The PDK used here is IHP SG13G2 with a modified .lib file: the timing, capacitance and power values were changed, while the .lef, .gds and wire RC files are unchanged. All results below are for the modified .lib, and differ from what the original PDK gives.

`config.mk`:
```
export PLATFORM = ihp-sg13g2
export DESIGN_NAME = uart_tx_sched_flat
export DESIGN_NICKNAME = d
export VERILOG_FILES = /design/src/rtl/uart_pkg.sv /design/src/rtl/uart_tx_sched_if.sv /design/src/rtl/uart_tx_core.sv /design/src/rtl/uart_tx_sched.sv /design/src/flat_wrapper.sv
export SDC_FILE = /design/constraint.sdc
export NUM_CORES = 1
export LEC_CHECK = 0
export BUFFER_PORTS_ARGS = -buffer_cell sg13g2_buf_2
export CAP_MARGIN = 10
export CORE_MARGIN = 22
export CORE_UTILIZATION = 33
export CTS_CLUSTER_SIZE = 4
export DETAILED_ROUTE_END_ITERATION = 6
export GPL_TIMING_DRIVEN = 0
export LIB_FILES = /design/modified/sg13g2_stdcell_typ_1p20V_25C.lib
export PLACE_DENSITY_LB_ADDON = 0.05
export SLEW_MARGIN = 20
export SYNTH_ARGS = -nofsm -noshare
export SYNTH_HDL_FRONTEND = slang
export SYNTH_HIERARCHICAL = 1
export SYNTH_SLANG_ARGS = --single-unit
```
`constraint.sdc`:
```
create_clock -name Clk -period 3 [get_ports Clk]
set_input_delay 0.75 -clock Clk [delete_from_list [all_inputs] [get_ports Clk]]
set_output_delay 0.75 -clock Clk [all_outputs]
set_load 0.01 [all_outputs]
```
`src/rtl/uart_pkg.sv`:
```
// Shared UART definitions: serializer state encoding and default frame timing.
// Latency: n/a (types and constants only).
// Backpressure: n/a; the matching receiver may import the same constants.
package uart_pkg;

  typedef enum logic [2:0] {
    ST_IDLE   = 3'd0,
    ST_START  = 3'd1,
    ST_DATA   = 3'd2,
    ST_PARITY = 3'd3,
    ST_STOP   = 3'd4
  } tx_state_t;

  localparam int DEF_SAMPLE    = 52;
  localparam int DEF_DATA_BITS = 8;
  localparam int DEF_STOP_BITS = 2;
  localparam int CNT_W         = 7;

  // Clocks from grant to the done pulse for one frame.
  function automatic int frame_clocks(input int sample, input int data_bits,
                                      input int parity, input int stop_bits);
    return (1 + data_bits + parity + stop_bits) * (sample + 1);
  endfunction

endpackage

```
`src/rtl/uart_tx_sched_if.sv`:
```
// Requester-side bundle of the shared UART transmitter: requests, bytes, grants and line.
// Latency: n/a (wiring only).
// Backpressure: req is held until gnt; gnt/done are single-cycle pulses.
interface uart_tx_sched_if #(
  parameter int NUM_REQ   = 4,
  parameter int DATA_BITS = 8
);
  localparam int IW = $clog2(NUM_REQ);

  logic [NUM_REQ-1:0]           req;
  logic [NUM_REQ*DATA_BITS-1:0] data_in;
  logic [NUM_REQ-1:0]           gnt;
  logic [NUM_REQ-1:0]           done;
  logic [IW-1:0]                owner;
  logic                         busy;
  logic                         tx;

  modport master (output req, data_in, input gnt, done, owner, busy, tx);
  modport slave  (input req, data_in, output gnt, done, owner, busy, tx);
endinterface

```
`src/rtl/uart_tx_core.sv`:
```
// UART serializer: start, LSB-first data, optional even parity (UART_TX_SCHED_PARITY_EN), stop bits.
// Latency: tx falls the cycle after load; frame_done on the last clock of the last stop bit.
// Backpressure: load is only honoured while idle; busy is high for the whole frame.
module uart_tx_core
  import uart_pkg::*;
#(
  parameter int SAMPLE    = DEF_SAMPLE,
  parameter int DATA_BITS = DEF_DATA_BITS,
  parameter int STOP_BITS = DEF_STOP_BITS
) (
  input  logic                 Clk,
  input  logic                 Rst_n,
  input  logic                 load,
  input  logic [DATA_BITS-1:0] tx_byte,
  output logic                 tx,
  output logic                 busy,
  output logic                 frame_done
);
  localparam int BMAX = (DATA_BITS > STOP_BITS) ? DATA_BITS : STOP_BITS;
  localparam int BW   = $clog2(BMAX + 1);

  tx_state_t            state_q, state_d;
  logic [CNT_W-1:0]     cnt_q, cnt_d;
  logic [BW-1:0]        bit_q, bit_d;
  logic [DATA_BITS-1:0] shift_q, shift_d;
  logic                 par_q, par_d;
  logic                 tx_q, tx_d;
  logic                 period_end;
  logic                 last_data;
  logic                 last_stop;

  assign period_end = (cnt_q == CNT_W'(SAMPLE));
  assign last_data  = (bit_q == BW'(DATA_BITS - 1));
  assign last_stop  = (bit_q == BW'(STOP_BITS - 1));
  assign tx         = tx_q;
  assign busy       = (state_q != ST_IDLE);

  // Next state, bit timing and the registered value of the line.
  always_comb begin
    state_d    = state_q;
    cnt_d      = period_end ? '0 : cnt_q + 1'b1;
    bit_d      = bit_q;
    shift_d    = shift_q;
    par_d      = par_q;
    frame_done = 1'b0;
    case (state_q)
      ST_IDLE: begin
        cnt_d = '0;
        bit_d = '0;
        if (load) begin
          state_d = ST_START;
          shift_d = tx_byte;
          par_d   = ^tx_byte;
        end
      end
      ST_START: begin
        if (period_end) begin
          state_d = ST_DATA;
          bit_d   = '0;
        end
      end
      ST_DATA: begin
        if (period_end) begin
          if (last_data) begin
`ifdef UART_TX_SCHED_PARITY_EN
            state_d = ST_PARITY;
`else
            state_d = ST_STOP;
`endif
            bit_d = '0;
          end else begin
            bit_d   = bit_q + 1'b1;
            shift_d = shift_q >> 1;
          end
        end
      end
      ST_PARITY: begin
        if (period_end) begin
          state_d = ST_STOP;
          bit_d   = '0;
        end
      end
      ST_STOP: begin
        if (period_end) begin
          if (last_stop) begin
            state_d    = ST_IDLE;
            bit_d      = '0;
            frame_done = 1'b1;
          end else begin
            bit_d = bit_q + 1'b1;
          end
        end
      end
      default: state_d = ST_IDLE;
    endcase

    case (state_d)
      ST_START:  tx_d = 1'b0;
      ST_DATA:   tx_d = shift_d[0];
      ST_PARITY: tx_d = par_d;
      default:   tx_d = 1'b1;
    endcase
  end

  // Serializer registers; reset aborts any frame and returns the line to idle high.
  always_ff @(posedge Clk) begin
    if (!Rst_n) begin
      state_q <= ST_IDLE;
      cnt_q   <= '0;
      bit_q   <= '0;
      shift_q <= '0;
      par_q   <= 1'b0;
      tx_q    <= 1'b1;
    end else begin
      state_q <= state_d;
      cnt_q   <= cnt_d;
      bit_q   <= bit_d;
      shift_q <= shift_d;
      par_q   <= par_d;
      tx_q    <= tx_d;
    end
  end

endmodule

```
`src/rtl/uart_tx_sched.sv`:
```
// Round-robin share of one UART serializer among NUM_REQ byte producers (parity via UART_TX_SCHED_PARITY_EN).
// Latency: gnt in the idle cycle req is seen, tx falls next cycle, done F clocks after gnt.
// Backpressure: one grant per frame; req is held until gnt, next grant one cycle after done.
module uart_tx_sched
  import uart_pkg::*;
#(
  parameter int NUM_REQ   = 4,
  parameter int SAMPLE    = DEF_SAMPLE,
  parameter int DATA_BITS = DEF_DATA_BITS,
  parameter int STOP_BITS = DEF_STOP_BITS
) (
  input logic           Clk,
  input logic           Rst_n,
  uart_tx_sched_if.slave bus
);
  localparam int IW = $clog2(NUM_REQ);

  logic [IW-1:0] ptr_q;
  logic [IW-1:0] owner_q;
  logic [IW-1:0] sel;
  logic [IW-1:0] idx;
  logic          found;
  logic          core_busy;
  logic          frame_done;
  logic          load;

  // First pending request at or after the rotating pointer.
  always_comb begin
    found = 1'b0;
    sel   = '0;
    idx   = '0;
    for (int k = 0; k < NUM_REQ; k++) begin
      idx = IW'((int'(ptr_q) + k) % NUM_REQ);
      if (!found && bus.req[idx]) begin
        found = 1'b1;
        sel   = idx;
      end
    end
  end

  // Reset gating keeps gnt quiet while reset is held.
  assign load      = found && !core_busy && Rst_n;
  assign bus.gnt   = load ? (NUM_REQ'(1) << sel) : '0;
  assign bus.done  = frame_done ? (NUM_REQ'(1) << owner_q) : '0;
  assign bus.owner = owner_q;
  assign bus.busy  = core_busy;

  // Owner and priority pointer advance on every grant; pointer starts at requester 0.
  always_ff @(posedge Clk) begin
    if (!Rst_n) begin
      ptr_q   <= '0;
      owner_q <= '0;
    end else if (load) begin
      owner_q <= sel;
      ptr_q   <= IW'((int'(sel) + 1) % NUM_REQ);
    end
  end

  uart_tx_core #(
    .SAMPLE    (SAMPLE),
    .DATA_BITS (DATA_BITS),
    .STOP_BITS (STOP_BITS)
  ) u_core (
    .Clk        (Clk),
    .Rst_n      (Rst_n),
    .load       (load),
    .tx_byte    (bus.data_in[sel*DATA_BITS +: DATA_BITS]),
    .tx         (bus.tx),
    .busy       (core_busy),
    .frame_done (frame_done)
  );

endmodule
```
`src/flat_wrapper.sv`:
```
// flat-port wrapper written by rule: the top's interface ports become plain ports
module uart_tx_sched_flat import uart_pkg::*;
#(
  parameter int NUM_REQ   = 4,
  parameter int SAMPLE    = DEF_SAMPLE,
  parameter int DATA_BITS = DEF_DATA_BITS,
  parameter int STOP_BITS = DEF_STOP_BITS
)
  (Clk, Rst_n, bus_req, bus_data_in, bus_gnt, bus_done, bus_owner, bus_busy, bus_tx);
  uart_tx_sched_if #(.NUM_REQ(NUM_REQ), .DATA_BITS(DATA_BITS)) bus_i ();
  input logic Clk;
  input logic Rst_n;
  input wire logic [$bits(bus_i.req)-1:0] bus_req;
  input wire logic [$bits(bus_i.data_in)-1:0] bus_data_in;
  output wire logic [$bits(bus_i.gnt)-1:0] bus_gnt;
  output wire logic [$bits(bus_i.done)-1:0] bus_done;
  output wire logic [$bits(bus_i.owner)-1:0] bus_owner;
  output wire logic [$bits(bus_i.busy)-1:0] bus_busy;
  output wire logic [$bits(bus_i.tx)-1:0] bus_tx;
  assign bus_i.req = bus_req;
  assign bus_i.data_in = bus_data_in;
  assign bus_gnt = bus_i.gnt;
  assign bus_done = bus_i.done;
  assign bus_owner = bus_i.owner;
  assign bus_busy = bus_i.busy;
  assign bus_tx = bus_i.tx;
  uart_tx_sched #(.NUM_REQ(NUM_REQ), .SAMPLE(SAMPLE), .DATA_BITS(DATA_BITS), .STOP_BITS(STOP_BITS)) u_core (.Clk(Clk), .Rst_n(Rst_n), .bus(bus_i));
endmodule
```
`ihp-sg13g2_excerpts/config.mk`:
```
# Excerpt of ihp-sg13g2/config.mk
# A value set with ?= is a default, which the design's own settings replace.
export DONT_USE_CELLS += \
sg13g2_lgcp_1 \
sg13g2_sighold \
sg13g2_slgcp_1 \
sg13g2_dfrbp_2
export CORE_MARGIN ?= 17.5
export PLACE_DENSITY ?= 0.65
export MIN_ROUTING_LAYER    ?= Metal2
export MAX_ROUTING_LAYER    ?= Metal5
```
`ihp-sg13g2_excerpts/tech.lef`:
```
# Excerpt of ihp-sg13g2/lef/sg13g2_tech.lef
LAYER Metal1
  TYPE ROUTING ;
  DIRECTION HORIZONTAL ;
  PITCH 0.42 ;
  WIDTH 0.16 ;
END Metal1
LAYER Metal2
  TYPE ROUTING ;
  DIRECTION VERTICAL ;
  PITCH 0.48 ;
  WIDTH 0.20 ;
END Metal2
LAYER Metal3
  TYPE ROUTING ;
  DIRECTION HORIZONTAL ;
  PITCH 0.42 ;
  WIDTH 0.20 ;
END Metal3
LAYER Metal4
  TYPE ROUTING ;
  DIRECTION VERTICAL ;
  PITCH 0.48 ;
  WIDTH 0.20 ;
END Metal4
LAYER Metal5
  TYPE ROUTING ;
  DIRECTION HORIZONTAL ;
  PITCH 0.42 ;
  WIDTH 0.20 ;
END Metal5
# Excerpt of ihp-sg13g2/lef/sg13g2_stdcell.lef
SITE CoreSite
  CLASS CORE ;
  SIZE 0.48 BY 3.78 ;
END CoreSite
```
`ihp-sg13g2_excerpts/setRC.tcl`:
```
# Excerpt of ihp-sg13g2/setRC.tcl
# Resistance in kohm and capacitance in pF, per um of wire. Final timing uses extracted values instead.
set_layer_rc -layer Metal2 -resistance 2.53519E-03 -capacitance 1.69121E-04
set_layer_rc -layer Metal3 -resistance 1.54329E-03 -capacitance 1.82832E-04
set_layer_rc -layer Metal4 -resistance 6.31424E-04 -capacitance 1.66454E-04
set_layer_rc -layer Metal5 -resistance 6.84051E-04 -capacitance 8.57431E-05
set_wire_rc -signal -resistance 2.07259E-03 -capacitance 1.73072E-04
set_wire_rc -clock -resistance 2.48603E-03 -capacitance 1.44812E-04
```
`ihp-sg13g2_excerpts/modified/cells.lib`:
```
/* modified .lib (not the original values) */
/* Excerpt of the modified library that the flow read. It holds, for a selection of cell families,
   the type with the most total area after synthesis of run 1. Some cells of the worst setup path
   after synthesis of run 1 are included. Delay tables are given for some arcs of that path, cut to
   the rows and columns near its slews and loads. Of an arc's conditions, only those that set its
   delay on the path are kept. The other tables are samples, cut to their first index points.
   Everything else is left out. */
/* /design/modified/sg13g2_stdcell_typ_1p20V_25C.lib (modified) */
library (sg13g2_stdcell_typ_1p20V_25C) {
  delay_model : table_lookup;
  capacitive_load_unit (1,pf);
  leakage_power_unit : "1pW";
  time_unit : "1ns";
  voltage_unit : "1V";
  nom_voltage : 1.2;
  power_lut_template (POWER_7x7ds1) {
    variable_1 : input_transition_time;
    variable_2 : total_output_net_capacitance;
  }
  lu_table_template (TIMING_DELAY_7x7ds1) {
    variable_1 : input_net_transition;
    variable_2 : total_output_net_capacitance;
  }
  power_lut_template (passive_POWER_7x1ds1) {
    variable_1 : input_transition_time;
  }
  cell (sg13g2_a21oi_1) {
    area : 9.072;
    cell_leakage_power : 81.2787;
    pin (Y) {
      direction : "output";
      function : "!((A1*A2)+B1)";
      timing () {
        related_pin : "A2";
        timing_sense : negative_unate;
        timing_type : combinational;
        cell_fall (TIMING_DELAY_7x7ds1) {
          index_1 ("0.0966, 0.174, 0.3294");
          index_2 ("0.001, 0.0234");
          values ( \
            "0.0855797, 0.207188", \
            "0.107918, 0.245349", \
            "0.138987, 0.308283" \
          );
        }
      }
      internal_power () {
        related_pin : "B1";
        rise_power (POWER_7x7ds1) {
          index_1 ("0.0186, 0.0966, 0.174");
          index_2 ("0.001, 0.0234, 0.039");
          values ( \
            "0.00194021, 0.00232732, 0.00229161", \
            "0.00188878, 0.00211201, 0.00215356", \
            "0.00202201, 0.00204578, 0.00209726" \
          );
        }
      }
    }
    pin (A1) {
      direction : "input";
      capacitance : 0.00304406;
      rise_capacitance : 0.00301578;
      fall_capacitance : 0.00307234;
    }
    pin (A2) {
      direction : "input";
      capacitance : 0.00307998;
      rise_capacitance : 0.00312678;
      fall_capacitance : 0.00303319;
    }
    pin (B1) {
      direction : "input";
      capacitance : 0.00290707;
      rise_capacitance : 0.00297829;
      fall_capacitance : 0.00283587;
    }
  }
  cell (sg13g2_and3_1) {
    area : 12.7008;
    cell_leakage_power : 118.796;
    pin (X) {
      direction : "output";
      function : "(A*B*C)";
      timing () {
        related_pin : "A";
        timing_sense : positive_unate;
        timing_type : combinational;
        cell_rise (TIMING_DELAY_7x7ds1) {
          index_1 ("0.0186, 0.0966, 0.174");
          index_2 ("0.001, 0.0234");
          values ( \
            "0.183397, 0.337636", \
            "0.248268, 0.403549", \
            "0.295492, 0.453904" \
          );
        }
      }
    }
    pin (A) {
      direction : "input";
      capacitance : 0.00286536;
      rise_capacitance : 0.00285732;
      fall_capacitance : 0.0028734;
    }
    pin (B) {
      direction : "input";
      capacitance : 0.00284128;
      rise_capacitance : 0.00288888;
      fall_capacitance : 0.00279369;
    }
    pin (C) {
      direction : "input";
      capacitance : 0.0028504;
      rise_capacitance : 0.00291157;
      fall_capacitance : 0.00278924;
    }
  }
  cell (sg13g2_buf_8) {
    area : 23.5872;
    cell_leakage_power : 387.906;
    pin (X) {
      direction : "output";
      function : "A";
      timing () {
        related_pin : "A";
        timing_sense : positive_unate;
        timing_type : combinational;
        cell_rise (TIMING_DELAY_7x7ds1) {
          index_1 ("0.3294, 0.6408");
          index_2 ("0.001, 0.1872");
          values ( \
            "0.299996, 0.45686", \
            "0.395624, 0.571122" \
          );
        }
      }
    }
    pin (A) {
      direction : "input";
      capacitance : 0.00959367;
      rise_capacitance : 0.00975391;
      fall_capacitance : 0.00943345;
    }
  }
  cell (sg13g2_dfrbpq_1) {
    area : 48.9888;
    cell_leakage_power : 520.726;
    pin (Q) {
      direction : "output";
      function : "IQ";
      timing () {
        related_pin : "CLK";
        timing_sense : non_unate;
        timing_type : rising_edge;
        cell_rise (TIMING_DELAY_7x7ds1) {
          index_1 ("0.0186, 0.0966, 0.174");
          index_2 ("0.001, 0.0234, 0.039");
          values ( \
            "0.182885, 0.259221, 0.3099", \
            "0.226843, 0.303851, 0.354667", \
            "0.256876, 0.333742, 0.384545" \
          );
        }
      }
    }
    pin (CLK) {
      direction : "input";
      capacitance : 0.00271429;
      rise_capacitance : 0.00290996;
      fall_capacitance : 0.002486;
      internal_power () {
        rise_power (passive_POWER_7x1ds1) {
          index_1 ("0.0186, 0.0966, 0.174");
          values ( \
            "0.0114887, 0.0110869, 0.0111144" \
          );
        }
      }
    }
    pin (D) {
      direction : "input";
      capacitance : 0.00139123;
      rise_capacitance : 0.00138134;
      fall_capacitance : 0.00140113;
    }
    pin (RESET_B) {
      direction : "input";
      capacitance : 0.00498493;
      rise_capacitance : 0.00499466;
      fall_capacitance : 0.00497681;
    }
    ff (IQ,IQN) {
      clear : "RESET_B'";
      clocked_on : "CLK";
      next_state : "D";
    }
  }
  cell (sg13g2_inv_1) {
    area : 5.4432;
    cell_leakage_power : 35.2818;
    pin (Y) {
      direction : "output";
      function : "!(A)";
      timing () {
        related_pin : "A";
        timing_sense : negative_unate;
        timing_type : combinational;
        cell_rise (TIMING_DELAY_7x7ds1) {
          index_1 ("0.0186, 0.0966");
          index_2 ("0.001, 0.0234, 0.039");
          values ( \
            "0.0320809, 0.132439, 0.199894", \
            "0.0621401, 0.198711, 0.268854" \
          );
        }
      }
    }
    pin (A) {
      direction : "input";
      capacitance : 0.00272408;
      rise_capacitance : 0.00277324;
      fall_capacitance : 0.00267492;
    }
  }
  cell (sg13g2_mux4_1) {
    area : 38.1024;
    cell_leakage_power : 237.137;
    pin (X) {
      direction : "output";
      function : "(A0*(!S0*!S1))+(A1*(S0*!S1))+(A2*(!S0*S1))+(A3*(S0*S1))";
      timing () {
        related_pin : "S0";
        timing_sense : negative_unate;
        timing_type : combinational;
        when : "(A2 * !A3 * S1)";
        cell_fall (TIMING_DELAY_7x7ds1) {
          index_1 ("0.0966, 0.174");
          index_2 ("0.001, 0.0234");
          values ( \
            "0.288346, 0.387734", \
            "0.319413, 0.418692" \
          );
        }
      }
      internal_power () {
        related_pin : "S1";
        rise_power (POWER_7x7ds1) {
          index_1 ("0.0186, 0.0966");
          index_2 ("0.001, 0.0234");
          values ( \
            "0.00907249, 0.00943752", \
            "0.00943044, 0.00987257" \
          );
        }
      }
    }
    pin (A0) {
      direction : "input";
      capacitance : 0.00325541;
      rise_capacitance : 0.00330628;
      fall_capacitance : 0.00320454;
    }
    pin (A1) {
      direction : "input";
      capacitance : 0.0032289;
      rise_capacitance : 0.00327664;
      fall_capacitance : 0.00318116;
    }
    pin (A2) {
      direction : "input";
      capacitance : 0.00325383;
      rise_capacitance : 0.00330268;
      fall_capacitance : 0.00320498;
    }
    pin (A3) {
      direction : "input";
      capacitance : 0.00332609;
      rise_capacitance : 0.00337357;
      fall_capacitance : 0.0032786;
    }
    pin (S0) {
      direction : "input";
      capacitance : 0.00965107;
      rise_capacitance : 0.0115019;
      fall_capacitance : 0.00780027;
    }
    pin (S1) {
      direction : "input";
      capacitance : 0.00587112;
      rise_capacitance : 0.00593576;
      fall_capacitance : 0.00580648;
    }
  }
  cell (sg13g2_nand3_1) {
    area : 9.072;
    cell_leakage_power : 52.3109;
    pin (Y) {
      direction : "output";
      function : "!(A*B*C)";
      timing () {
        related_pin : "A";
        timing_sense : negative_unate;
        timing_type : combinational;
        cell_rise (TIMING_DELAY_7x7ds1) {
          index_1 ("0.0186, 0.0966, 0.174");
          index_2 ("0.001, 0.0234, 0.039");
          values ( \
            "0.0463697, 0.161791, 0.240053", \
            "0.0892225, 0.239586, 0.320365", \
            "0.110487, 0.301407, 0.391494" \
          );
        }
      }
    }
    pin (A) {
      direction : "input";
      capacitance : 0.00388769;
      rise_capacitance : 0.00393625;
      fall_capacitance : 0.00383913;
    }
    pin (B) {
      direction : "input";
      capacitance : 0.00406281;
      rise_capacitance : 0.00420513;
      fall_capacitance : 0.00392049;
    }
    pin (C) {
      direction : "input";
      capacitance : 0.00402188;
      rise_capacitance : 0.00418534;
      fall_capacitance : 0.00385842;
    }
  }
  cell (sg13g2_nor2_1) {
    area : 7.2576;
    cell_leakage_power : 59.7049;
    pin (Y) {
      direction : "output";
      function : "!(A+B)";
    }
    pin (A) {
      direction : "input";
      capacitance : 0.00425695;
      rise_capacitance : 0.00421705;
      fall_capacitance : 0.00429685;
    }
    pin (B) {
      direction : "input";
      capacitance : 0.00408668;
      rise_capacitance : 0.00418988;
      fall_capacitance : 0.00398348;
    }
  }
  cell (sg13g2_nor2b_2) {
    area : 12.7008;
    pin (Y) {
      direction : "output";
      function : "!(A+!B_N)";
      timing () {
        related_pin : "B_N";
        timing_sense : positive_unate;
        timing_type : combinational;
        cell_rise (TIMING_DELAY_7x7ds1) {
          index_1 ("0.0186, 0.0966");
          index_2 ("0.001, 0.0468");
          values ( \
            "0.144545, 0.393727", \
            "0.214515, 0.463914" \
          );
        }
      }
    }
    pin (A) {
      direction : "input";
      capacitance : 0.00794031;
      rise_capacitance : 0.00815917;
      fall_capacitance : 0.00772146;
    }
    pin (B_N) {
      direction : "input";
      capacitance : 0.00375266;
      rise_capacitance : 0.00381503;
      fall_capacitance : 0.00369029;
    }
  }
  cell (sg13g2_nor3_1) {
    area : 9.072;
    pin (Y) {
      direction : "output";
      function : "!(A+B+C)";
      timing () {
        related_pin : "B";
        timing_sense : negative_unate;
        timing_type : combinational;
        cell_fall (TIMING_DELAY_7x7ds1) {
          index_1 ("0.0966, 0.174, 0.3294");
          index_2 ("0.001, 0.0234");
          values ( \
            "0.102176, 0.227084", \
            "0.13135, 0.292017", \
            "0.170154, 0.389821" \
          );
        }
      }
    }
    pin (A) {
      direction : "input";
      capacitance : 0.00421537;
      rise_capacitance : 0.00415818;
      fall_capacitance : 0.00427255;
    }
    pin (B) {
      direction : "input";
      capacitance : 0.00423116;
      rise_capacitance : 0.00421771;
      fall_capacitance : 0.00424463;
    }
    pin (C) {
      direction : "input";
      capacitance : 0.00405826;
      rise_capacitance : 0.00416665;
      fall_capacitance : 0.00394988;
    }
  }
  cell (sg13g2_o21ai_1) {
    area : 9.072;
    cell_leakage_power : 72.1848;
    pin (Y) {
      direction : "output";
      function : "!((A1+A2)*B1)";
      timing () {
        related_pin : "A2";
        timing_sense : negative_unate;
        timing_type : combinational;
        cell_rise (TIMING_DELAY_7x7ds1) {
          index_1 ("0.0186, 0.0966, 0.174");
          index_2 ("0.001, 0.0234, 0.039");
          values ( \
            "0.101177, 0.37431, 0.560063", \
            "0.152063, 0.435946, 0.622309", \
            "0.187778, 0.496155, 0.683276" \
          );
        }
      }
    }
    pin (A1) {
      direction : "input";
      capacitance : 0.00397843;
      rise_capacitance : 0.00408773;
      fall_capacitance : 0.00386913;
    }
    pin (A2) {
      direction : "input";
      capacitance : 0.00394191;
      rise_capacitance : 0.0041625;
      fall_capacitance : 0.00372132;
    }
    pin (B1) {
      direction : "input";
      capacitance : 0.00378736;
      rise_capacitance : 0.00389355;
      fall_capacitance : 0.00368118;
    }
  }
  cell (sg13g2_or2_1) {
    area : 9.072;
    cell_leakage_power : 96.5118;
    pin (X) {
      direction : "output";
      function : "(A+B)";
      timing () {
        related_pin : "A";
        timing_sense : positive_unate;
        timing_type : combinational;
        cell_rise (TIMING_DELAY_7x7ds1) {
          index_1 ("0.0186, 0.0966, 0.174");
          index_2 ("0.001, 0.0234, 0.039");
          values ( \
            "0.0868047, 0.188405, 0.255292", \
            "0.144037, 0.246443, 0.313412", \
            "0.180945, 0.284691, 0.351596" \
          );
        }
      }
    }
    pin (A) {
      direction : "input";
      capacitance : 0.00261688;
      rise_capacitance : 0.00260686;
      fall_capacitance : 0.00262688;
    }
    pin (B) {
      direction : "input";
      capacitance : 0.00243495;
      rise_capacitance : 0.0024899;
      fall_capacitance : 0.00237999;
    }
  }
  cell (sg13g2_tiehi) {
    area : 7.2576;
    cell_leakage_power : 48.1949;
    pin (L_HI) {
      direction : "output";
      function : "1";
    }
  }
  cell (sg13g2_xnor2_1) {
    area : 14.5152;
    cell_leakage_power : 95.4358;
    pin (Y) {
      direction : "output";
      function : "!(A^B)";
      timing () {
        related_pin : "A";
        timing_sense : positive_unate;
        timing_type : combinational;
        when : "B";
        cell_rise (TIMING_DELAY_7x7ds1) {
          index_1 ("0.0186, 0.0966, 0.174, 0.3294, 0.6408");
          index_2 ("0.001, 0.0234");
          values ( \
            "0.137828, 0.266307", \
            "0.19639, 0.32673", \
            "0.236448, 0.368888", \
            "0.294347, 0.430971", \
            "0.374349, 0.524322" \
          );
        }
      }
      timing () {
        related_pin : "A";
        timing_sense : non_unate;
        timing_type : combinational;
        cell_rise (TIMING_DELAY_7x7ds1) {
          index_1 ("0.0186, 0.0966, 0.174, 0.3294");
          index_2 ("0.001, 0.0234");
          values ( \
            "0.102809, 0.352324", \
            "0.154862, 0.413122", \
            "0.187199, 0.465634", \
            "0.230353, 0.558518" \
          );
        }
      }
    }
    pin (A) {
      direction : "input";
      capacitance : 0.00567801;
      rise_capacitance : 0.00571153;
      fall_capacitance : 0.00564449;
    }
    pin (B) {
      direction : "input";
      capacitance : 0.00513919;
      rise_capacitance : 0.00516071;
      fall_capacitance : 0.00511768;
    }
  }
}
```
Results with the modified .lib:
[Word-level counts from Yosys, hierarchy flattened]
Cells that the tools add are included.
Storage, ports and cells
  logic and storage cells: 98
  output and inout bits: 12
  register bits after elaboration: 28
Cells by class
  shifts and indexed selects: 3
  add/sub/neg operators: 6
  equal/unequal tests: 15
  reduce and logical (&&, ||, !) cells: 18
  bitwise operators: 1
  mux-type cells: 42
  $lt $le $gt $ge: 4
Operators by type and width (count)
  32-bit by 6-bit variable part select with 8-bit output: 1
  4-bit 2-to-1 mux: 7
  8-bit 2-to-1 mux: 3
  3-bit 2-to-1 mux: 7
  4-bit one-hot mux with 4 select lines: 1
  8-bit one-hot mux with 2 select lines: 1
  3-bit one-hot mux with 5 select lines: 1
  1-bit 2-to-1 mux: 13
  3-bit by 2-bit == test with 1-bit output, second input constant: 4
  2-bit by 3-bit < comparator with 1-bit output, second input constant: 4
  1-bit binary-select mux with 2-bit select: 4
  2-bit 2-to-1 mux: 4
  2-bit != test, second input constant: 4
  4-bit AND reduction: 2
  8-bit parity: 1
  1-bit by 2-bit left shift with 4-bit output, first input constant: 2
  7-bit by 1-bit adder with 7-bit output, second input constant: 1
  7-bit by 6-bit == test with 1-bit output, second input constant: 1
  3-bit by 1-bit == test with 1-bit output, second input constant: 2
  1-bit logical AND: 5
  2-bit by 1-bit adder with 2-bit output, second input constant: 2
  2-bit adder, second input constant: 2
  4-bit by 1-bit adder with 4-bit output, second input constant: 1
  4-bit by 1-bit == test with 1-bit output, second input constant: 1
  other kinds (12): 15

[Longest topological paths before layout]
Gate-level depths: netlist of run 1.
  depth in word-level cells: 18
  mapped depth: 10
  gate-level depth less buffers: 9

[Modules after synthesis]
Netlist of run 1, hierarchy kept.
Modules (own cells, without submodules)
  uart_tx_core: seq. area each 1175.7 µm², cells each 157, area an instance 2525.4 µm², times used 1
  uart_tx_sched: seq. area each 196.0 µm², cells each 54, area an instance 927.2 µm², times used 1

[Worst setup path before layout of run 1]
Ideal clock, no wire load.
  path kind: input port to flip-flop
  from: input bus_req[0]
  to: register u_core.u_core.par_q
  required time: 2.848 ns
  data arrival time: 2.895 ns
  library setup time: 0.152 ns
  setup slack: -0.047 ns
  stages: 9
  cell sequence: nor2b_2 -> nor3_1 -> o21ai_1 -> buf_8 -> mux4_1 -> xnor2_1 -> xnor2_1 -> xnor2_1 -> a21oi_1
Between the ends
  word-level cells in the longest chain between the ends: 16
  elaborated cells on any way between the ends: 28
RTL lines
  start: declaration: line flat_wrapper.sv:13  | input wire logic [$bits(bus_i.req)-1:0] bus_req;
  1-bit binary-select mux with 2-bit select: line uart_tx_sched.sv:34  | if (!found && bus.req[idx]) begin
  1-bit 2-to-1 mux (not written as such): line uart_tx_sched.sv:34
  1-bit 2-to-1 mux: line uart_tx_sched.sv:34
  1-bit logical NOT: line uart_tx_sched.sv:34
  1-bit logical AND: line uart_tx_sched.sv:34
  1-bit 2-to-1 mux: line uart_tx_sched.sv:34
  1-bit logical NOT: line uart_tx_sched.sv:34
  1-bit logical AND: line uart_tx_sched.sv:34
  1-bit 2-to-1 mux: line uart_tx_sched.sv:34
  1-bit logical NOT: line uart_tx_sched.sv:34
  1-bit logical AND: line uart_tx_sched.sv:34
  2-bit 2-to-1 mux / 1-bit 2-to-1 mux (equally long branches): line uart_tx_sched.sv:34
  32-bit by 6-bit variable part select with 8-bit output / 1-bit logical AND (equally long branches): line uart_tx_sched.sv:67, uart_tx_sched.sv:42
  8-bit parity / 1-bit logical AND (equally long branches): line uart_tx_core.sv:53, uart_tx_sched.sv:42
  1-bit 2-to-1 mux (*): line uart_tx_core.sv:50  | if (load) begin
  1-bit 2-to-1 mux (*): line uart_tx_core.sv:46  | case (state_q)
  end signal: assignment: line uart_tx_core.sv:119  | par_q <= par_d;
  end: declaration: line uart_tx_core.sv:26  | logic par_q, par_d;
Mark *: on every way between the ends. The rest lies on a longest branch, timed or not. The select of a mux whose other input is x is not followed.
A chain may end at the register's enable or synchronous reset.

[Worst setup path in the final report of run 1]
  from: register u_core.u_core.cnt_q[4]
  to: output bus_done[0]
Between the ends
  word-level cells in the longest chain between the ends: 4
RTL lines
  start: declaration: line uart_tx_core.sv:23  | logic [CNT_W-1:0] cnt_q, cnt_d;
  start signal: assignment: line uart_tx_core.sv:116  | cnt_q <= cnt_d;
  7-bit by 6-bit == test with 1-bit output: line uart_tx_core.sv:32  | assign period_end = (cnt_q == CNT_W'(SAMPLE));
  1-bit 2-to-1 mux: line uart_tx_core.sv:84  | if (period_end) begin
  1-bit 2-to-1 mux: line uart_tx_core.sv:46
  net u_core.frame_done: line uart_tx_sched.sv:24  | logic frame_done;
  4-bit 2-to-1 mux: line uart_tx_sched.sv:44  | assign bus.done = frame_done ? (NUM_REQ'(1) << owner_q) : '0;
  end: declaration: line flat_wrapper.sv:16  | output wire logic [$bits(bus_i.done)-1:0] bus_done;
The timed path passes the listed nets, and every way through them passes these cells.

[Use of the excerpt's cells after synthesis of run 1]
Instances and area
  dfrbpq_1: count 28, area of all instances 1371.7 µm²
  mux4_1: count 8, area of all instances 304.8 µm²
  a21oi_1: count 21, area of all instances 190.5 µm²
  xnor2_1: count 10, area of all instances 145.2 µm²
  nand3_1: count 13, area of all instances 117.9 µm²
  nor2_1: count 15, area of all instances 108.9 µm²
  o21ai_1: count 11, area of all instances 99.8 µm²
  buf_8: count 4, area of all instances 94.3 µm²
  inv_1: count 15, area of all instances 81.6 µm²
  nor3_1: count 7, area of all instances 63.5 µm²
  and3_1: count 3, area of all instances 38.1 µm²
  nor2b_2: count 3, area of all instances 38.1 µm²
  or2_1: count 4, area of all instances 36.3 µm²
  tiehi: count 2, area of all instances 14.5 µm²
  types not in the excerpt (22): count 67, area of all instances 747.3 µm²
  all cells: count 211, area of all instances 3452.6 µm²

[Slew, load and delay along the worst setup path after synthesis of run 1]
Ideal clock, no wire load.
Launch
  path kind: input port to flip-flop
  arrival at the input port: 0.7500 ns
Arcs
  nor2b_2: pins B_N to Y, transitions rise to rise, input transition 0.0000 ns, load 0.0067 pF, cell delay 0.1589 ns
  nor3_1: pins B to Y, transitions rise to fall, input transition 0.0980 ns, load 0.0037 pF, cell delay 0.1180 ns
  o21ai_1: pins A2 to Y, transitions fall to rise, input transition 0.0728 ns, load 0.0184 pF, cell delay 0.3545 ns
  buf_8: pins A to X, transitions rise to rise, input transition 0.3738 ns, load 0.0719 pF, cell delay 0.3744 ns
  mux4_1: pins S0 to X, transitions rise to fall, input transition 0.1198 ns, load 0.0087 pF, cell delay 0.3316 ns
  xnor2_1: pins A to Y, transitions fall to rise, input transition 0.0730 ns, load 0.0057 pF, cell delay 0.1929 ns
  xnor2_1: pins A to Y, transitions rise to rise, input transition 0.1599 ns, load 0.0057 pF, cell delay 0.2569 ns
  xnor2_1: pins A to Y, transitions rise to rise, input transition 0.1844 ns, load 0.0031 pF, cell delay 0.2529 ns
  a21oi_1: pins A2 to Y, transitions rise to fall, input transition 0.1561 ns, load 0.0014 pF, cell delay 0.1051 ns
At the end point
  data arrival time: 2.8952 ns
  required time: 2.8479 ns
  setup slack: -0.0473 ns

Results with the modified .lib:
==> results of run 1 <==
## where the power goes
part | switching (mW) | internal, mW | total, mW
Combinational | 0.144 | 0.261 | 0.405
Clock | 0.0766 | 0.0869 | 0.164
Sequential | 0.0154 | 0.553 | 0.568
Total | 0.236 | 0.900 | 1.14
## per-stage QoR
| step | power (mW) | utilization | area, sq um |
|---|---|---|---|
| 2_1_floorplan | 0.7764 | - | 3642 |
| 3_3_place_gp | 0.8455 | 0.4086 | 4086 |
| 3_5_place_dp | 0.8559 | 0.4165 | 4166 |
| 4_1_cts | 1.120 | 0.4882 | 4883 |
| 5_1_grt | 1.187 | 0.4978 | 4979 |
| 6_report | 1.137 | 0.4978 | 4979 |
## flip-flops by register name (all words and copies together), names as in the netlist
register               flops
u_core/bus.owner           2
u_core/u_core/par_q        1
u_core/u_core/shift_q      8
u_core/u_core/bit_q        4
u_core/u_core/state_q      3
u_core/u_core/tx           1
u_core/ptr_q               2
u_core/u_core/cnt_q        7
## final cells by class
class | instances | area share
Tie cell | 28 | 0.04082
Timing Repair Buffer | 106 | 0.2456
Clock buffer | 5 | 0.01458
Buffer | 8 | 0.02442
Inverter | 15 | 0.01786
Sequential cell | 28 | 0.2773
Multi-Input combinational cell | 155 | 0.3794
## kinds of logic after synthesis
| group | synth area share |
|---|---|
| AND/OR/NAND/NOR | 0.2444 |
| AO/OA/AOI/OAI | 0.1240 |
| flip-flops | 0.3973 |
| buffers and inverters | 0.07252 |
| XOR/XNOR | 0.05886 |
| multiplexers | 0.09880 |
| other | 0.004204 |
## per-layer routing
layer	share of wire	global-route usage	up-vias	wire (microns)
Metal1	-	-	1022	-
Metal3	0.46	0.08859	26	3750
Metal5	0	0	-	0
Metal2	0.52	0.1298	787	4193
Metal4	0.016	0	0	131
## critical path, stage by stage (launching register included)
cell	delay [ns]
dfrbpq_2	0.25
nor2b_2	0.20
nand4_1	0.30
buf_4	0.29
or4_2	0.35
nor2_2	0.18
inv_2	0.13
nor3_2	0.20
buf_2	0.24
## repair_timing
action	4_1_cts	5_1_grt
setup buffers	35	18
gates resized for setup	59	6
endpoints found under the setup margin	20	18
hold endpoints to repair	0	0
pin swaps	17	19
## path summary, 6_finish.rpt
check                                start                       end  slack [ns]  cells past startpoint
setup reg to reg           u_core/ptr_q[0]       u_core/u_core/par_q        0.17                     11
setup / recovery    u_core/u_core/cnt_q[4]               bus_done[0]       -0.31                      8
hold / removal    u_core/u_core/shift_q[1]  u_core/u_core/shift_q[1]        0.42                      2
hold reg to reg   u_core/u_core/shift_q[1]  u_core/u_core/shift_q[1]        0.42                      2
## layout by cell type (no fill, tap or decap), drive strengths merged
master    n
mux4      8
nand2b    4
a221oi    5
nor2b     9
xnor2    10
nor4      3
nand3b    1
tiehi    28
nand2    14
nor2     17
or4       1
or2       4
and4      2
and2      3
nand4     4
dfrbpq   28
o21ai    11
a22oi     6
a21oi    21
buf     119
nor3      9
xor2      4
inv      15
nand3    13
or3       1
and3      3
mux2      2
## synthesized netlist by cell type (all sizes together) (3+ instances only)
cell and instances:
a21oi 21, a221oi 5, a22oi 6, and2 3, and3 3, buf 11, dfrbpq 28, inv 15
mux4 8, nand2 14, nand2b 4, nand3 13, nand4 4, nor2 17, nor2b 9, nor3 9
nor4 3, o21ai 11, or2 4, xnor2 10, xor2 4
==> results.txt, run 1 <==
Leak = 273.6 nW
fill count = 610
top_reg_cell synth = dfrbpq_1
actual slew at the worst max-slew pin = 0.4959 ns
final setup fails = 9
RePlAce Congestion = 0.6016
die area = 21,400 sq um
clock sink count = 28
Worst setup SP type = register
RSZ-0062 raised after global routing = yes
Vias = 1,835
DRC errors left = 0
Clock Latency Late Sink = 0.42 ns
max-fanout violation count = 0
CTS Buffer Depth = 2
total wire length = 8.075 mm
first-pass GRT wire length = 12.83 mm
share of cells above drive strength 1 = 0.3043
CORE AREA = 10,000 sq um
CP Max Fanout = 3
crit path time final = 3.315 ns
post-DP HPWL = 6.135 mm
Layout Nets = 385
Ys Warns = 5
Initial Utilization = 0.3452
synthesized area = 3453 sq um
Worst Path Class, Setup = reg2out
Finished Layout Cells = 345
CTS Hold Bufs = 0
drt pass-1 iters = 4
worst hold path class = reg2reg
Buffers on Ports = 49
H-tree levels = 2
# diodes = 0
Power Density = 228.3 nW/um^2
pin count of the biggest net entering global routing = 9
dpl ws = -1.305 ns
tap cell count = 0
status = complete, but fails checks
Cells after Synth = 211
Layout area overhead = 44.19%
post-synthesis sequential area ratio = 0.3973
Setup TNS = -2.212 ns
Fmax achieved = 301.7 MHz
Total GRT Usage = 0.05340
antenna violations before repair = 0
CTS tree = done
mean number of vias per cell = 5.319
Slew Limit Fails = 0
CTS Buf Count = 5
crit path capture type = output pin
Max transition margin = 0.8022
failing checks = setup timing
max_cap viols = 0
Final Hold Viols = 0
synth top area cells = dfrbpq_1 (40%), mux4_1 (8.8%), a21oi_1 (5.5%)
Mean Syn Cell Area = 16.36 sq um
area of the multi-input gates = 1889 sq um
Critical Path AT = 2.56 ns
DIE HEIGHT = 146.3 microns
Final WS setup = -0.3148 ns
Rows = 26
Clk Tree Root Cell = buf_4
initial DRC count = 104
top-area cell type share of the netlist area = 0.3973
Synth area leader = dfrbpq_1
CTS clk-pin slew, worst paths = 0.10 ns
Register Area = 1381 sq um
Inst Count DP = 297
Peak VDD IR = 2.580 mV
# IOs = 50
post-synthesis cell type count = 36
grt ovf = 0
ANT nets after route = 0
period utilization = 1.105
synthesized flop and latch total = 28
Clock Skew = 0.009429 ns
die width = 146.3 microns
WHS = 0.4245 ns
Routed WL per cell = 23.41 microns
WP data required = 2.25 ns
vias in the first global route = 1,946
Power figures use the tool's default switching activity.
==> inputs of run 2 (changes only) <==
--- a/config.mk
+++ b/config.mk
@@ -6,7 +6,6 @@
 export NUM_CORES = 1
 export LEC_CHECK = 0
 export BUFFER_PORTS_ARGS = -buffer_cell sg13g2_buf_2
-export CAP_MARGIN = 10
 export CORE_MARGIN = 22
 export CORE_UTILIZATION = 33
 export CTS_CLUSTER_SIZE = 4
==> constraint.sdc (replaced) <==
create_clock -name Clk -period 3 [get_ports Clk]
set_input_delay 0.75 -clock Clk [delete_from_list [all_inputs] [get_ports Clk]]
set_output_delay 0.75 -clock Clk [all_outputs]
set_load 0.05 [all_outputs]
Results with the modified .lib:
==> results.txt, run 2 (same netlist as run 1, synthesis figures left out) <==
Slowest-stage cell, CP = or4_2
worst hold path class = reg2reg
Final WS setup = -0.4930 ns (-0.1783 ns)
Fmax achieved = 286.3 MHz (-5.1%)
post-DP HPWL = 6.210 mm (+1.2%)
# diodes = 0 (unchanged)
largest stage delay on the critical path = 0.40 ns (+0.05 ns)
Total GRT Usage = 0.05513 (+0.001730)
Initial Utilization = 0.3452 (unchanged)
Power Density = 229.3 nW/um^2 (+0.43%)
CTS Buf Count = 5 (unchanged)
crit-path leading delay family = simple AND/OR/NAND/NOR gates
Worst setup SP type = register
ANT nets after route = 0 (unchanged)
Max transition margin = 0.7855 (-0.01670)
status = complete, but fails checks
biggest regs = u_core/u_core/shift_q (8), u_core/u_core/cnt_q (7), u_core/u_core/bit_q (4)
vias in the first global route = 2,044 (+5.0%)
tap cell count = 0 (unchanged)
max_cap viols = 0 (unchanged)
Finished Layout Cells = 346 (+0.29%)
reg2reg end = u_core/u_core/par_q
WP data required = 2.25 ns (about the same)
max reg flops = 8 (unchanged)
Stages on worst setup path = 8 (unchanged)
CTS Hold Bufs = 0 (unchanged)
Setup crit start = u_core/u_core/cnt_q[5]
die width = 146.3 microns (unchanged)
RSZ-0062 raised after global routing = yes
Most flops, register = u_core/u_core/shift_q
grt Metal2 use = 0.1352 (+0.005407)
Vias = 1,901 (+3.6%)
CORE AREA = 10,000 sq um (unchanged)
Worst Path Class, Setup = reg2out
Clk Tree Root Cell = buf_4
Layout area overhead = 46.98%
Peak VDD IR = 1.204 mV (-53%)
CP Max Fanout = 3 (unchanged)
DRC errors left = 0 (unchanged)
mean number of vias per cell = 5.494 (+3.3%)
Slew Limit Fails = 0 (unchanged)
routing usage on Metal4 = 0 (unchanged)
Rows = 26 (unchanged)
share of cells above drive strength 1 = 0.3121 (+0.007791)
WHS = 0.4262 ns (+0.001706 ns)
commonest non-fill, non-tap cells in the layout = buf_1 (46), buf_2 (42), tiehi (28), dfrbpq_1 (23), a21oi_1 (21)
gr busiest metal = Metal2
Leak = 272.8 nW (-0.29%)
commonest non-fill, non-tap cell in the layout = buf_1
CP Capture Point = bus_done[1]
dpl ws = -1.355 ns (-0.04934 ns)
CTS Buffer Depth = 2 (unchanged)
CTS clk-pin slew, worst paths = 0.10 ns (about the same)
final setup fails = 9 (unchanged)
launch point of the worst reg-to-reg path = u_core/ptr_q[0]
H-tree levels = 2 (unchanged)
Buffers on Ports = 49 (unchanged)
r2r setup slk = 0.13 ns (-0.04 ns)
CTS tree = done
Inst Count DP = 297 (unchanged)
die area = 21,400 sq um (unchanged)
antenna violations before repair = 0 (unchanged)
Buf/Inv on CP = 3 (unchanged)
drt pass-1 iters = 4 (unchanged)
max-fanout violation count = 0 (unchanged)
hold path startpoint = u_core/u_core/shift_q[4]
RePlAce Congestion = 0.6097 (+1.3%)
period utilization = 1.164 (+0.05942)
Critical Path AT = 2.74 ns (+0.18 ns)
Clock Latency Late Sink = 0.44 ns (+0.02 ns)
clock sink count = 28 (unchanged)
DIE HEIGHT = 146.3 microns (unchanged)
total wire length = 8.430 mm (+4.4%)
crit path time final = 3.493 ns (+0.1783 ns)
Cell Chain, Critical Path = nor2b_2 -> nand4_1 -> buf_4 -> or4_2 -> nor2_2 -> inv_2 -> nor3_2 -> buf_8
Clock Skew = 0.01882 ns (+0.009390 ns)
actual slew at the worst max-slew pin = 0.5377 ns (+0.04187 ns)
Routed WL per cell = 24.36 microns (+4.1%)
failing checks = setup timing
Metal3 usage = 0.09055 (+0.001961)
Worst Reg-to-Reg Cells = 11 (unchanged)
pin count of the biggest net entering global routing = 9 (unchanged)
first-pass GRT wire length = 13.26 mm (+3.3%)
crit path capture type = output pin
Layout Nets = 383 (-0.52%)
# IOs = 50 (unchanged)
Final Hold Viols = 0 (unchanged)
grt ovf = 0 (unchanged)
initial DRC count = 117 (+13%)
## run 2: layout make-up
type                       count  area, sq um
fill                         589         4926
multi-input combinational    155         1883
sequential                    28         1381
timing repair buffer         104         1314
tie                           28        203.2
buffer                         8        107.1
clock buffer                   8        94.35
inverter                      15        92.53
## run 2: worst min path at each step
stage / to / slack, ns / cells after the start
2_1_floorplan: u_core/u_core/bit_q[1] / 0.36 / 1
3_3_place_gp: u_core/u_core/shift_q[1] / 0.40 / 2
3_5_place_dp: u_core/u_core/shift_q[3] / 0.40 / 2
4_1_cts: u_core/u_core/shift_q[3] / 0.43 / 2
5_1_grt: u_core/u_core/shift_q[3] / 0.45 / 2
6_report: u_core/u_core/shift_q[3] / 0.43 / 2
## run 2: worst min-delay path, delay by kind of cell, from the launching register on
kind | cells | cell delay, ns
AO/OA/AOI/OAI | 2 | 0.15
flip-flops | 1 | 0.25
## run 2: metal layers
layer,up-vias,share of wire,routed length [microns]
Metal1,1026,-,-
Metal5,-,0,0
Metal3,27,0.47,3937
Metal2,848,0.51,4319
Metal4,0,0.021,173
## run 2: report_power, final
part / switching, mW / internal [mW]
combinational: 0.160 / 0.251
sequential: 0.0156 / 0.553
clock: 0.0824 / 0.103
## run 2: timing repair
action,CTS,global route
setup buffers,44,9
endpoints found under the setup margin,18,20
cloned,0,0
pin swaps,18,17
resized for setup,54,19
## run 2: through the flow
stage / total power, mW / util / setup TNS (ns) / instance area [sq um]
after CTS: 1.139 / 0.5000 / -4.215 / 5000
after detailed placement: 0.8807 / 0.4236 / -13.88 / 4237
after global placement: 0.8699 / 0.4156 / -4.066 / 4157
after floorplan: 0.8014 / - / -0.3067 / 3712
after global routing: 1.215 / 0.5074 / -4.603 / 5075
final: 1.164 / 0.5074 / -3.310 / 5075
==> inputs of run 3 (changes only) <==
==> constraint.sdc (replaced) <==
create_clock -name Clk -period 3 [get_ports Clk]
set_input_delay 0.15 -clock Clk [delete_from_list [all_inputs] [get_ports Clk]]
set_output_delay 0.15 -clock Clk [all_outputs]
set_load 0.05 [all_outputs]
Results with the modified .lib:
==> results.txt, run 3 (same netlist as run 1, synthesis figures left out) <==
status = finished, final reports clean
Max transition margin = 0.8080 (+0.02245)
Power Density = 226.3 nW/um^2 (-1.3%)
max-fanout violation count = 0 (unchanged)
Worst Path Class, Setup = reg2out
WP data required = 2.85 ns (+0.60 ns)
grt ovf = 0 (unchanged)
Rows = 26 (unchanged)
Routed WL per cell = 24.29 microns (-0.30%)
CTS clk-pin slew, worst paths = 0.10 ns (about the same)
Buffers on Ports = 49 (unchanged)
CTS tree = done
biggest regs = u_core/u_core/shift_q (8), u_core/u_core/cnt_q (7), u_core/u_core/bit_q (4)
# diodes = 0 (unchanged)
Register Area = 1377 sq um (-0.26%)
Total GRT Usage = 0.05195 (-0.003180)
clock sink count = 28 (unchanged)
Clock Skew = 0.008488 ns (-0.01033 ns)
Buf/Inv on CP = 3 (unchanged)
tap cell count = 0 (unchanged)
Fmax achieved = 338.9 MHz (+18%)
total wire length = 7.943 mm (-5.8%)
actual slew at the worst max-slew pin = 0.4815 ns (-0.05628 ns)
# IOs = 50 (unchanged)
DRC errors left = 0 (unchanged)
CORE AREA = 10,000 sq um (unchanged)
Vias = 1,816 (-4.5%)
Cell Chain, Critical Path = nor2b_2 -> nand4_1 -> buf_4 -> or4_2 -> nor2_2 -> inv_4 -> nor3_2 -> buf_8
post-DP HPWL = 6.091 mm (-1.9%)
H-tree levels = 2 (unchanged)
drt pass-1 iters = 4 (unchanged)
final setup fails = 0 (-9)
Hold Path Depth = 3 (+1)
area of the multi-input gates = 1874 sq um (-0.48%)
mean number of vias per cell = 5.554 (+1.1%)
CP Max Fanout = 3 (unchanged)
fill count = 619 (+5.1%)
Final Hold Viols = 0 (unchanged)
CTS Buf Count = 5 (unchanged)
Most flops, register = u_core/u_core/shift_q
commonest non-fill, non-tap cells in the layout = buf_2 (44), buf_1 (31), tiehi (28), dfrbpq_1 (25), a21oi_1 (21)
DIE HEIGHT = 146.3 microns (unchanged)
Layout Nets = 367 (-4.2%)
Stages on worst setup path = 8 (unchanged)
Slowest-stage cell, CP = or4_2
largest stage delay on the critical path = 0.40 ns (about the same)
hold path startpoint = Rst_n
crit path capture type = output pin
Leak = 286.8 nW (+5.1%)
routed length on Metal4 = 218 microns (+26%)
Critical Path AT = 2.80 ns (+0.06 ns)
Worst setup SP type = register
pin count of the biggest net entering global routing = 9 (unchanged)
Slew Limit Fails = 0 (unchanged)
Pwr Total = 1.058 mW (-9.0%)
RSZ-0062 raised after global routing = yes
crit-path leading delay family = simple AND/OR/NAND/NOR gates
finished layout cell area = 4678 sq um (-7.8%)
commonest non-fill, non-tap cell in the layout = buf_2
ANT nets after route = 0 (unchanged)
CTS Buffer Depth = 2 (unchanged)
area post-placement = 4171 sq um (-1.5%)
period utilization = 0.9837 (-0.1807)
Detail Route Metal3 WL = 3.651 mm (-7.3%)
antenna violations before repair = 0 (unchanged)
launch point of the worst reg-to-reg path = u_core/u_core/state_q[0]
crit path time final = 2.951 ns (-0.5420 ns)
Clk Tree Root Cell = buf_4
Initial Utilization = 0.3452 (unchanged)
max_cap viols = 0 (unchanged)
initial DRC count = 106 (-9.4%)
Clock Latency Late Sink = 0.44 ns (about the same)
Peak VDD IR = 2.440 mV (+100%)
first-pass GRT wire length = 12.39 mm (-6.5%)
die area = 21,400 sq um (unchanged)
Setup crit start = u_core/u_core/cnt_q[4]
Setup TNS = 0 ns (+3.310 ns)
worst hold path class = in2reg
Worst Reg-to-Reg Cells = 12 (+1)
share of cells above drive strength 1 = 0.3028 (-0.009386)
Layout area overhead = 35.47%
vias in the first global route = 1,897 (-7.2%)
DRT Metal2 WL = 4.072 mm (-5.7%)
max reg flops = 8 (unchanged)
RePlAce Congestion = 0.6138 (+0.67%)
die width = 146.3 microns (unchanged)
-- run 3: cell types whose count changed in the layout (fill, tap and decap cells not counted), sizes merged --
cell	delta
buf	-19
-- run 3: final timing paths --
kind / to / slack [ns]
worst max-delay path: bus_done[1] / 0.05
worst min-delay path: u_core/u_core/bit_q[1] / 0.08
worst max register to register: u_core/u_core/tx / 0.13
worst min register to register: u_core/u_core/cnt_q[0] / 0.42
-- run 3: final cells by class --
type                            count  share of cell area
Multi-Input combinational cell    155              0.4007
Sequential cell                    28              0.2944
Timing Repair Buffer               86              0.1947
Tie cell                           28             0.04344
Buffer                             10             0.03103
Inverter                           15             0.02017
Clock buffer                        5             0.01552
-- run 3: repair_timing --
| item | CTS | global route |
|---|---|---|
| hold buffers | 0 | 0 |
| pin swaps | 13 | 10 |
| gates resized for setup | 33 | 20 |
| endpoints found under the setup margin | 19 | 18 |
| setup buffers | 26 | 5 |
-- run 3: stage by stage --
stage / setup slack (ns) / hold WS (ns) / utilization / std cells
6_report: 0.04894 / 0.08064 / 0.4677 / 327
5_1_grt: -0.1796 / 0.08128 / 0.4677 / 327
4_1_cts: -0.06319 / 0.06219 / 0.4572 / 326
3_5_place_dp: -1.040 / 0.3957 / 0.4171 / 297
3_3_place_gp: -0.5258 / 0.3944 / 0.4091 / 286
2_1_floorplan: 0.04824 / 0.2748 / - / 237
-- run 3: power breakdown --
group / internal, mW / total (mW) / switching (mW)
clock: 0.0870 / 0.168 / 0.0804
combinational: 0.181 / 0.325 / 0.143
sequential: 0.552 / 0.566 / 0.0137
-- run 3: metal layers --
metal / GRT usage / vias to the layer above / share of wire
Metal3: 0.08320 / 30 / 0.46
Metal4: 0 / 0 / 0.027
Metal2: 0.1302 / 799 / 0.51
Metal5: 0 / - / 0
Metal1: - / 987 / -
-- run 3: worst register-to-register path, stage by stage (launching register included) --
cell,delay [ns]
dfrbpq_1,0.24
buf_4,0.16
buf_8,0.19
nor3_2,0.29
inv_4,0.11
nor2_2,0.17
nand2_2,0.24
inv_2,0.15
and2_1,0.28
buf_8,0.20
buf_4,0.23
a221oi_1,0.17
o21ai_1,0.26
